## src/rtl/product_accumulator.sv

```systemverilog
// product_accumulator
//
// Sums COUNT consecutive unsigned products from the 4x4 binary_multiplier
// into one result and hands that result to the next stage. Input and output
// each use a valid/ready handshake. The block alternates between two states:
// ACCUM accepts products, and HOLD presents the finished sum until the
// downstream stage takes it.
//
// Parameters:
//   PROD_W  width of an incoming product (default 8)
//   ACC_W   accumulator / out_sum width, >= PROD_W (default 12)
//   COUNT   products summed per result, >= 1 (default 4)
//
// Ports:
//   clk          clock, rising edge
//   rst_n        asynchronous active-low reset
//   clear        synchronous abort; discards partial or held result
//   in_valid     in_product is valid
//   in_ready     block accepts a product (high only in ACCUM)
//   in_product   unsigned product, PROD_W bits
//   out_valid    out_sum / out_overflow valid (high only in HOLD)
//   out_ready    downstream accepts the result
//   out_sum      accumulated sum, ACC_W bits (registered)
//   out_overflow sticky carry-out of the accumulator for this result
//
// Build option:
//   PRODUCT_ACC_SAT_EN  when defined, the accumulator clamps to all-ones on
//                       overflow. When undefined, it wraps modulo 2^ACC_W.
module product_accumulator #(
    parameter int PROD_W = 8,
    parameter int ACC_W  = 12,
    parameter int COUNT  = 4
) (
    input  logic              clk,
    input  logic              rst_n,
    input  logic              clear,
    input  logic              in_valid,
    output logic              in_ready,
    input  logic [PROD_W-1:0] in_product,
    output logic              out_valid,
    input  logic              out_ready,
    output logic [ACC_W-1:0]  out_sum,
    output logic              out_overflow
);

    localparam int CNT_W = (COUNT > 1) ? $clog2(COUNT) : 1;
    localparam int EXT_W = ACC_W + 1 - PROD_W;

    localparam logic [0:0] ACCUM = 1'b0;
    localparam logic [0:0] HOLD  = 1'b1;

    logic [0:0]       state_q, state_d;
    logic [ACC_W-1:0] acc_q, acc_d;
    logic [CNT_W-1:0] cnt_q, cnt_d;
    logic             ovf_q, ovf_d;

    logic [ACC_W:0]   sum_ext;
    logic [ACC_W-1:0] acc_add;

    // One extra bit so the carry-out can be observed directly.
    always_comb begin
        sum_ext = {1'b0, acc_q} + {{EXT_W{1'b0}}, in_product};
`ifdef PRODUCT_ACC_SAT_EN
        // Once clamped, any further non-zero product carries again, so the
        // accumulator stays at all-ones for the rest of the group.
        acc_add = sum_ext[ACC_W] ? '1 : sum_ext[ACC_W-1:0];
`else
        acc_add = sum_ext[ACC_W-1:0];
`endif
    end

    always_comb begin
        state_d = state_q;
        acc_d   = acc_q;
        cnt_d   = cnt_q;
        ovf_d   = ovf_q;
        if (clear) begin
            state_d = ACCUM;
            acc_d   = '0;
            cnt_d   = '0;
            ovf_d   = 1'b0;
        end else if (state_q == ACCUM) begin
            if (in_valid) begin
                acc_d = acc_add;
                ovf_d = ovf_q | sum_ext[ACC_W];
                if (cnt_q == CNT_W'(COUNT - 1)) begin
                    cnt_d   = '0;
                    state_d = HOLD;
                end else begin
                    cnt_d = cnt_q + CNT_W'(1);
                end
            end
        end else if (out_ready) begin
            state_d = ACCUM;
            acc_d   = '0;
            ovf_d   = 1'b0;
        end
    end

    always_ff @(posedge clk or negedge rst_n) begin
        if (!rst_n) begin
            state_q <= ACCUM;
            acc_q   <= '0;
            cnt_q   <= '0;
            ovf_q   <= 1'b0;
        end else begin
            state_q <= state_d;
            acc_q   <= acc_d;
            cnt_q   <= cnt_d;
            ovf_q   <= ovf_d;
        end
    end

    // Handshake outputs depend on registered state only.
    assign in_ready     = (state_q == ACCUM);
    assign out_valid    = (state_q == HOLD);
    assign out_sum      = acc_q;
    assign out_overflow = ovf_q;

endmodule
```

## config.mk

```make
export PLATFORM = ihp-sg13g2
export DESIGN_NAME = product_accumulator
export DESIGN_NICKNAME = d
export VERILOG_FILES = /design/src/rtl/product_accumulator.sv
export SDC_FILE = /design/constraint.sdc
export NUM_CORES = 1
export LEC_CHECK = 0
export BUFFER_PORTS_ARGS = -buffer_cell sg13g2_buf_2
export CELL_PAD_IN_SITES_DETAIL_PLACEMENT = 1
export CELL_PAD_IN_SITES_GLOBAL_PLACEMENT = 2
export CORE_ASPECT_RATIO = 0.75
export CORE_MARGIN = 25
export CORE_UTILIZATION = 33
export CTS_CLUSTER_SIZE = 8
export DETAILED_ROUTE_END_ITERATION = 8
export PLACE_DENSITY_LB_ADDON = 0.1
export SLEW_MARGIN = 10
export SYNTH_ARGS = -nofsm -noshare
export SYNTH_HDL_FRONTEND = slang
export SYNTH_SLANG_ARGS = --single-unit
```

## constraint.sdc

```tcl
create_clock -name clk -period 1.8 [get_ports clk]
set_clock_uncertainty 0.15 [all_clocks]
set_input_delay 0.09 -clock clk [delete_from_list [all_inputs] [get_ports clk]]
set_output_delay 0.09 -clock clk [all_outputs]
set_load 0.02 [all_outputs]
```

# [Word level (Yosys, flattened, before mapping)]
# Cells that the tools add are included.
[classes] add_sub_neg=2 n_eq_ne=3 n_mux=17 bitwise_logic=2 reduce_logical=4
[op_table] op="$mux 12" count=4
[op_table] op="$add 12x8->13" count=1
[op_table] op="$mux 1" count=9
[op_table] op="$mux 2" count=4
[op_table] op="$reduce_and 2->1" count=2
[op_table] op="$ne 3x3->1 const B" count=1
[op_table] op="$reduce_bool 3->1" count=1
[op_table] op="$add 2x1->2 const B" count=1
[op_table] op="$eq 2x2->1 const B" count=1
[op_table] op="$ne 2x2->1 const B" count=1
[op_table] op="$reduce_bool 2->1" count=1
[op_table] op="$not 1->1" count=1
[op_table] op="$or 1x1->1" count=1
[totals] ff_bits=16 output_inout_bits=15 wordCells=32

# [Logic depth before layout (Yosys ltp)]
# Gate-level depths: netlist of run 1.
[logic_depth] word_depth=5 mapped_depth=8

# [Worst setup path after synthesis of run 1]
# Ideal clock, no wire load.
[synth_timing] path_type="reg2reg" start="reg acc_q[2], in the netlist out_sum[2]" end="reg acc_q[9], in the netlist out_sum[9]" setup_time_ps=126 arrival_ps=1303 required_time_ps=1524 path_slack_ps=221 stages_incl_launch_ff=9 path_buffers=1 synth_period_minus_slack_ps=1579 cell_sequence="dfrbpq_1 -> and2_2 -> o21ai_1 -> nand4_1 -> a21o_1 -> a221oi_1 -> buf_4 -> or4_1 -> nand3_1"
[synth_between] elab_chain_len=4
[synth_rtl] element="from (decl)" line_no="53" source="logic [ACC_W-1:0] acc_q, acc_d;"
[synth_rtl] element="from (signal assigned)" line_no="103" source="acc_q <= '0;"
[synth_rtl] element="from (signal assigned)" line_no="108" source="acc_q <= acc_d;"
[synth_rtl] element="$add 12x8->13" line_no="62" source="sum_ext = {1'b0, acc_q} + {{EXT_W{1'b0}}, in_product};"
[synth_rtl] element="$mux 12" line_no="83" source="if (in_valid) begin"
[synth_rtl] element="$mux 12" line_no="82" source="end else if (state_q == ACCUM) begin"
[synth_rtl] element="$mux 12" line_no="77" source="if (clear) begin"
# Every way passes these cells. The select of a mux whose other input is x is not followed.
# A chain may end at the register's enable or synchronous reset.

# [Worst setup path after layout of run 1]
# Same ends and word-level chain as after synthesis.

==> results_dict.tcl, run 1 <==
set metrics [dict create \
    fin_crit_ps 1663 \
    drive_above_1_share_pct 20.34 \
    netlist_instances 137 \
    status "finished, final reports clean" \
    relSlewSlack_pct 89.46 \
    drtIter0Drc 53 \
    end_kind "register" \
    comb_power_share_pct 24.0 \
    fmax_mhz 601.3 \
    internal-power_uw 740.0 \
    synth_top_area_share_pct 40.76 \
    wirelength_um 4496 \
    start_kind "register" \
    hold_path_depth 4 \
    ir_worst_vdd_mv 2.706 \
    cap_violations 0 \
    gp_congestion 0.4598 \
    fin_crit_sh_pct 92.40 \
    synthFlopType "dfrbpq_1" \
    io_pins 28 \
    vias 1063 \
    switching_share_pct 26.12 \
    final_cells 177 \
    core-area_sq_um 5614 \
    grt_pass1_vias 1187 \
    syn-num-nets 150 \
    cts_buffer_depth 2 \
    drt-pass1-iter-count 3 \
    grt-ovfl-total 0 \
    cts_buffers 5 \
    worst_pin_slew_ps 264.2 \
    finalSetupViolCount 0 \
    cts_setup_buffers 0 \
    hpwl_um 3570 \
    p_leak_uw 0.1996 \
    dieArea_sq_um 16040 \
    path_class "register to register" \
    dieHeight_um 116.1 \
    htreeDepth 2 \
    grt_max_degree 9 \
    fin_nets 192 \
    yosys.area.top_type "dfrbpq_1" \
    yosysSeqAreaShare_pct 40.76 \
    postRouteAntennaNets 0 \
    drcViolationCount 0 \
    tap-cell-count 0 \
    fp.dieW_um 138.2 \
    initial_utilization_pct 34.26 \
    cts_sinks 16 \
    grt_pass1_wl_um 7228 \
    rsz0062_at_grt "no" \
    root_buffer "buf_4" \
    syn2layout_area_growth_pct 20.57 \
    crit_arrival_ps 1570 \
    p_seq_share_pct 57.0 \
    synth.ff_latch_count 16 \
    place_area_sq_um 2195 \
    diodes 0 \
    row_count 17 \
    setup-tns-final_ps 0 \
    setup_ws_ps 136.8 \
    p_sw_uw 261.8 \
    wire_per_inst_um 25.40 \
    hold_path.class "input pin to register" \
    syn_area_per_cell_sq_um 14.04 \
    ys_types 28 \
    clk_latency_ps 180 \
    maxSlewViolCount 0 \
    cts_tree "done" \
    syn-cell-area_sq_um 1923 \
    port_buffers 27 \
    synth.area.top_cells "dfrbpq_1 41%, o21ai_1 9.4%, a21oi_1 6.1%" \
    gr-usage-all-layers_pct 3.915 \
    worstPathMaxFanout 8 \
    power_frac_clock_pct 19.0 \
    routed_via_density 6.006 \
    hold_viol 0 \
    r2r_cells 8 \
    critPathRequiredTime_ps 1710 \
    yosysWarnings 1 \
    drv_fanout 0 \
    clkSlewWorstSetupHoldPaths_ps 40 \
    antenna_found_initial 0 \
    pre_cts_slack_ps 119.7 \
    place_inst 169 \
    pwr_density_cell_nw_per_um2 432.1 \
    stdcell_area_sq_um 2319 \
    whs_ps 9.093 \
]
-- synthesized netlist by cell type, types with 4 or more instances --
library cell / n
a21oi_1: 13
a22oi_1: 4
and2_1: 4
dfrbpq_1: 16
inv_1: 9
nand2_1: 14
nand3_1: 5
nor2_1: 13
nor3_1: 4
o21ai_1: 20
xnor2_1: 5
-- what timing repair did --
item	CTS	global route
setup endpoints to repair	0	5
gates resized for setup	0	1
hold buffers	3	0
endpoints found under the hold margin	5	0
-- placed cells by master (no fill, tap or decap) --
cell	instances
or4_1	2
dfrbpq_1	16
xor2_1	3
nor2b_2	1
nor3_1	4
buf_2	28
buf_4	5
and4_1	1
nand3_1	5
dlygate4sd3_1	3
or2_1	2
nor2_1	13
and3_1	1
inv_1	9
buf_1	6
a21oi_1	13
and2_2	1
a21o_1	3
o21ai_1	20
nand2_1	14
or3_1	3
nand4_1	3
nor2b_1	2
xnor2_1	5
a22oi_1	4
nand3b_1	1
nand2b_1	3
a221oi_1	1
and2_1	4
or3_2	1
-- power by group through the flow --
| stage | clock (uW) | sequential [uW] | combinational, uW |
|---|---|---|---|
| after floorplan | 0 | 593 | 137 |
| after global placement | 0 | 575 | 234 |
| after detailed placement | 0 | 578 | 237 |
| after CTS | 196 | 572 | 241 |
| after global routing | 212 | 577 | 271 |
| final | 190 | 571 | 240 |
-- critical path, stage by stage, from the launching register on --
cell	delay [ps]
dfrbpq_1	220
and2_2	120
o21ai_1	190
nand4_1	190
a21o_1	150
a221oi_1	180
buf_2	170
or4_1	100
nand3_1	70
-- layout make-up --
cell class                 count  area (sq um)
timing repair buffer          37         346.6
inverter                       9         48.99
multi-input combinational    110          1067
fill                         423          3295
sequential                    16         783.8
clock buffer                   5         72.58
-- registers in the layout, summed over array words and instances, names as in the netlist --
name	flops
out_valid	1
out_overflow	1
out_sum	12
cnt_q	2
-- worst paths after layout --
path | slack (ps) | endpoint | startpoint
max | 140 | out_sum[9]$_DFFE_PN0P_ | out_sum[2]$_DFFE_PN0P_
min | 9 | out_sum[0]$_DFFE_PN0P_ | in_product[0]
max reg2reg | 140 | out_sum[9]$_DFFE_PN0P_ | out_sum[2]$_DFFE_PN0P_
min reg2reg | 160 | out_overflow$_DFFE_PN0P_ | out_overflow$_DFFE_PN0P_
max in group asynchronous | 870 | out_sum[4]$_DFFE_PN0P_ | rst_n
min in group asynchronous | 310 | out_valid$_DFF_PN0_ | rst_n
-- through the flow --
step | util (%) | total power, uW
4_1_cts | 41.27 | 1009
5_1_grt | 41.31 | 1060
2_1_floorplan | - | 730.5
3_3_place_gp | 39.11 | 808.9
3_5_place_dp | 39.11 | 814.2
6_report | 41.31 | 1002
-- layer usage --
layer / GRT usage, % / routed length [um]
Metal4: 0 / 13
Metal2: 9.588 / 2391
Metal5: 0 / 0
Metal3: 6.420 / 2091
-- cells by family after synthesis --
logic type                Yosys count  share of synthesized area [%]
buffers and inverters              11                          3.774
xor gates and xnor gates            8                          6.038
DFF                                16                          40.76
and+or+nand+nor                    61                          28.87
AOI/OAI and AO/OA                  41                          20.56
No activity file was read; power rests on OpenSTA's default activity.
==> run 2: changes to the inputs <==
==> constraint.sdc (replaced) <==
create_clock -name clk -period 1.8 [get_ports clk]
set_clock_uncertainty 0.15 [all_clocks]
set_input_delay 0.18 -clock clk [delete_from_list [all_inputs] [get_ports clk]]
set_output_delay 0.18 -clock clk [all_outputs]
set_load 0.02 [all_outputs]
==> run 2 against run 1 <==
  * Via count decreased by 3.0%
  * Sequential power about the same
  * Critical path depth unchanged
  * Power decreased by 0.55%
  * Final area decreased by 1.8%
  * Maximum frequency increased by 1.7%
  * Worst hold slack improved by 8.5 ps
  * Core utilization decreased by 0.74 points
  * Clock power decreased by 2%
  * Register-to-register slack improved by 30 ps
  * Critical endpoint is now out_sum[11]$_DFFE_PN0P_
==> results_dict.tcl, run 2 (same netlist as run 1, synthesis figures left out) <==
set metrics [dict create \
    final_cells 175 \
    cp_top_family "simple AND/OR/NAND/NOR gates" \
    metal2Wirelength_um 2382 \
    diodes 0 \
    hpwl_um 3655 \
    hold_path.class "input pin to async pin" \
    grt_max_degree 9 \
    antenna_found_initial 0 \
    routed_via_density 5.891 \
    ir_worst_vdd_mv 2.155 \
    start_kind "register" \
    rsz0062_at_grt "no" \
    fin_nets 190 \
    fin_crit_sh_pct 90.89 \
    cts_buffer_depth 2 \
    drv_fanout 0 \
    core-area_sq_um 5614 \
    postCtsHoldBufs 0 \
    critPathLaunch "out_sum[1]$_DFFE_PN0P_" \
    largest_register_ffs 12 \
    dieArea_sq_um 16040 \
    critical_path_buf_inv_count 1 \
    gr-usage-all-layers_pct 3.995 \
    reg2reg_from "out_sum[1]$_DFFE_PN0P_" \
    initial_utilization_pct 34.26 \
    drt-pass1-iter-count 4 \
    metal3_length_um 2081 \
    vias 1031 \
    cts_tree "done" \
    cts_sinks 16 \
    row_count 17 \
    critPathRequiredTime_ps 1710 \
    wire_per_inst_um 25.64 \
    cap_violations 0 \
    cts_buffers 5 \
    tap-cell-count 0 \
    htreeDepth 2 \
    grt-ovfl-total 0 \
    crit_arrival_ps 1550 \
    postRouteAntennaNets 0 \
    end_kind "register" \
    syn2layout_area_growth_pct 18.40 \
    grt_pass1_wl_um 7178 \
    relSlewSlack_pct 90.28 \
    hold_viol 0 \
    final_cell_mix "28 x buf_2, 20 x o21ai_1, 16 x dfrbpq_1" \
    fin_crit_ps 1636 \
    fill_cells 425 \
    fp.dieW_um 138.2 \
    clk_latency_ps 180 \
    drive_above_1_share_pct 20.57 \
    dr_wl_metal4_um 22 \
    wirelength_um 4487 \
    cpPeakStageDelay_ps 280 \
    worst_pin_slew_ps 243.6 \
    path_class "register to register" \
    p_leak_uw 0.2001 \
    drcViolationCount 0 \
    worstPathMaxFanout 8 \
    finalSetupViolCount 0 \
    pwr_density_cell_nw_per_um2 437.6 \
    setup-tns-final_ps 0 \
    drtIter0Drc 16 \
    grt_pass1_vias 1131 \
    status "finished, final reports clean" \
    mostFrequentLayoutCell "buf_2" \
    port_buffers 27 \
    cpMaxStageDelayCell "or4_1" \
    fmax_mhz 611.3 \
    root_buffer "buf_4" \
    maxSlewViolCount 0 \
    place_inst 170 \
    clkSlewWorstSetupHoldPaths_ps 40 \
    gp_congestion 0.4590 \
    dieHeight_um 116.1 \
    cp_cell_sequence "a22oi_1 -> or4_1 -> and4_1 -> nor2_1 -> a221oi_1 -> buf_2 -> or3_2 -> a21oi_1" \
    io_pins 28 \
]
## run 2: cell count changes in the layout (fill, tap and decap cells not counted), sizes merged
| cell | before | now |
|---|---|---|
| buf | 39 | 40 |
| dlygate4sd3 | 3 | 0 |
## run 2: where the power goes
group	total [uW]	switching [uW]	internal (uW)
Clock	186	84.2	102
Combinational	239	143	96.6
Sequential	571	31.3	540
Total	997	258	738
## run 2: worst register-to-register path, delay by kind of cell, from the launching register on
kind / cells / stage delay (ps)
and+or+nand+nor: 4 / 690
AOI/OAI and AO/OA: 3 / 310
buffers and inverters: 1 / 140
DFF: 1 / 230
## run 2: final cells by class
type / instances / area (sq um) / share of cell area (%)
Multi-Input combinational cell: 110 / 1067 / 46.85
Inverter: 9 / 48.99 / 2.151
Clock buffer: 5 / 72.58 / 3.187
Timing Repair Buffer: 35 / 304.8 / 13.39
Sequential cell: 16 / 783.8 / 34.42
## run 2: what timing repair did
action                     4_1_cts  5_1_grt
setup buffers                    0        0
setup endpoints to repair        0        5
gates resized for setup          0        1
hold endpoints to repair         0        0
## run 2: metal layers
layer   up-vias  part of all wire (%)  track usage (%)
Metal5        -                     0                0
Metal4        0                  0.49                0
Metal3        3                    46            6.766
Metal2      459                    53            9.504
Metal1      569                     -                -
## run 2: per-stage QoR
step / hold slack [ps] / power (uW) / area [sq um] / util, % / worst slack, ps
6_report: 17.59 / 996.5 / 2277 / 40.56 / 164.0
5_1_grt: 7.950 / 1060 / 2277 / 40.56 / 9.481
4_1_cts: 9.980 / 1009 / 2275 / 40.53 / 118.0
3_5_place_dp: 163.4 / 818.3 / 2203 / 39.24 / 81.00
3_3_place_gp: 151.6 / 810.5 / 2203 / 39.24 / 165.5
2_1_floorplan: 82.72 / 730.5 / 1923 / - / 220.9
## run 2: final timing paths
check                                               end  slack, ps  depth (start not counted)
worst max-delay path            out_sum[11]$_DFFE_PN0P_        160                          8
worst min-delay path                out_valid$_DFF_PN0_         20                          1
worst max register to register  out_sum[11]$_DFFE_PN0P_        160                          8
worst min register to register      out_valid$_DFF_PN0_        170                          2
max in group asynchronous        out_sum[1]$_DFFE_PN0P_       1180                          2
min in group clk                   cnt_q[0]$_DFFE_PN0P_         20                          2
==> run 3: changes to the inputs <==
--- a/config.mk
+++ b/config.mk
@@ -9,8 +9,8 @@
 export CELL_PAD_IN_SITES_DETAIL_PLACEMENT = 1
 export CELL_PAD_IN_SITES_GLOBAL_PLACEMENT = 2
 export CORE_ASPECT_RATIO = 0.75
-export CORE_MARGIN = 25
-export CORE_UTILIZATION = 33
+export CORE_MARGIN = 22
+export CORE_UTILIZATION = 36
 export CTS_CLUSTER_SIZE = 8
 export DETAILED_ROUTE_END_ITERATION = 8
 export PLACE_DENSITY_LB_ADDON = 0.1
==> constraint.sdc (replaced) <==
create_clock -name clk -period 1.9 [get_ports clk]
set_clock_uncertainty 0.15 [all_clocks]
set_input_delay 0.19 -clock clk [delete_from_list [all_inputs] [get_ports clk]]
set_output_delay 0.19 -clock clk [all_outputs]
set_load 0.02 [all_outputs]
==> run 3 against run 2 <==
  * Maximum frequency down 3.9%
  * Clock power down 5%
  * Largest power group unchanged
  * Critical path type unchanged
  * Sequential share of layout area up 0.25 points
==> results_dict.tcl, run 3 (same netlist as run 1, synthesis figures left out) <==
set metrics [dict create \
    htreeDepth 2 \
    dieArea_sq_um 13780 \
    rsz0062_at_grt "no" \
    postCtsHoldBufs 0 \
    metal2Wirelength_um 2416 \
    pre_cts_slack_ps 214.2 \
    vias 1075 \
    mostFrequentLayoutCell "buf_2" \
    cts_buffers 5 \
    hpwl_um 3686 \
    gr-usage-all-layers_pct 4.790 \
    core-area_sq_um 5080 \
    use_metal2_pct 12.03 \
    critPathRequiredTime_ps 1810 \
    port_buffers 27 \
    setup-tns-final_ps 0 \
    setup_ws_ps 197.2 \
    ctsResizeCount 0 \
    power_frac_clock_pct 18.6 \
    postRouteAntennaNets 0 \
    cp_cell_sequence "and2_2 -> o21ai_1 -> nand4_1 -> a21o_1 -> a221oi_1 -> buf_1 -> or4_1 -> nand3_1" \
    use_metal3_pct 7.717 \
    path_class "register to register" \
    tap-cell-count 0 \
    metal3_length_um 2035 \
    gp_congestion 0.4929 \
    cts_sinks 16 \
    total_power_uw 946.6 \
    cpMaxStageDelayCell "dfrbpq_1" \
    pwr_density_cell_nw_per_um2 418.7 \
    fin_nets 188 \
    initial_utilization_pct 37.86 \
    cap_violations 0 \
    switching_share_pct 26.37 \
    whs_ps 29.25 \
    finalSetupViolCount 0 \
    dieHeight_um 107.3 \
    worst_pin_slew_ps 250.3 \
    cpPeakStageDelay_ps 230 \
    end_kind "register" \
    cts_tree "done" \
    grt_busiest_layer "Metal2" \
    fin_crit_ps 1703 \
    final_cell_mix "27 x buf_2, 20 x o21ai_1, 16 x dfrbpq_1" \
    fin_crit_sh_pct 89.62 \
    final_cells 173 \
    diodes 0 \
    drv_fanout 0 \
    wirelength_um 4512 \
    start_kind "register" \
    hold_path.class "input pin to register" \
    dr_wl_metal4_um 60 \
    wire_per_inst_um 26.08 \
    clk_latency_ps 180 \
    row_count 16 \
    ir_worst_vdd_mv 2.403 \
    worstPathMaxFanout 8 \
    drcViolationCount 0 \
    largest_register_ffs 12 \
    cts_buffer_depth 2 \
    maxSlewViolCount 0 \
    clkSlewWorstSetupHoldPaths_ps 40 \
    antenna_found_initial 0 \
    place_inst 168 \
    cts_setup_buffers 0 \
    p_seq_share_pct 57.5 \
    hold_viol 0 \
    internal-power_uw 696.8 \
    routed_via_density 6.214 \
    relSlewSlack_pct 90.02 \
    grt_pass1_wl_um 7286 \
    drive_above_1_share_pct 20.23 \
    crit_arrival_ps 1610 \
    grt_pass1_vias 1140 \
    p_leak_uw 0.1678 \
    root_buffer "buf_4" \
    use_metal4_pct 0 \
    grt-ovfl-total 0 \
    io_pins 28 \
    syn2layout_area_growth_pct 17.55 \
    drt-pass1-iter-count 4 \
    comb_power_share_pct 23.9 \
    status "finished, final reports clean" \
    grt_max_degree 9 \
    drtIter0Drc 44 \
    fmax_mhz 587.3 \
    fp.dieW_um 128.4 \
    p_sw_uw 249.6 \
]
## run 3: final timing paths
kind,from,to,slack [ps],depth (start not counted)
max,out_sum[2]$_DFFE_PN0P_,out_sum[9]$_DFFE_PN0P_,200,8
min,clear,out_valid$_DFF_PN0_,30,2
max reg2reg,out_sum[2]$_DFFE_PN0P_,out_sum[9]$_DFFE_PN0P_,200,8
min reg2reg,out_overflow$_DFFE_PN0P_,out_overflow$_DFFE_PN0P_,160,1
max in group asynchronous,rst_n,out_sum[6]$_DFFE_PN0P_,1250,2
min in group asynchronous,rst_n,out_sum[2]$_DFFE_PN0P_,50,1
## run 3: worst max-delay path: cells and delay by family, from the launching register on
family,cells,cell delay (ps)
AO/OA/AOI/OAI,3,500
buffers and inverters,1,190
flip-flops,1,230
AND/OR/NAND/NOR,4,510
## run 3: layer usage
layer   part of all wire (%)  vias to the layer above
Metal1                     -                      569
Metal2                    54                      491
Metal3                    45                       15
Metal4                   1.3                        0
Metal5                     0                        -
## run 3: through the flow
| stage | util (%) | cell area (sq um) |
|---|---|---|
| floorplan | - | 1923 |
| global placement | 43.07 | 2188 |
| detailed placement | 43.07 | 2188 |
| CTS | 44.50 | 2261 |
| global route | 44.50 | 2261 |
| finish | 44.50 | 2261 |
## run 3: power by group through the flow
stage / clock network, uW / registers (uW) / logic [uW]
2_1_floorplan: 0 / 562 / 130
3_3_place_gp: 0 / 547 / 220
3_5_place_dp: 0 / 549 / 228
4_1_cts: 181 / 545 / 230
5_1_grt: 193 / 549 / 257
6_report: 176 / 544 / 227
## run 3: area by class of cell
cell class,instances,area [sq um]
inverters,9,48.99
flip-flops and latches,16,783.8
repair buffers,33,288.5
fillers,383,2820
clock buffers,5,72.58
multi-input cells,110,1067
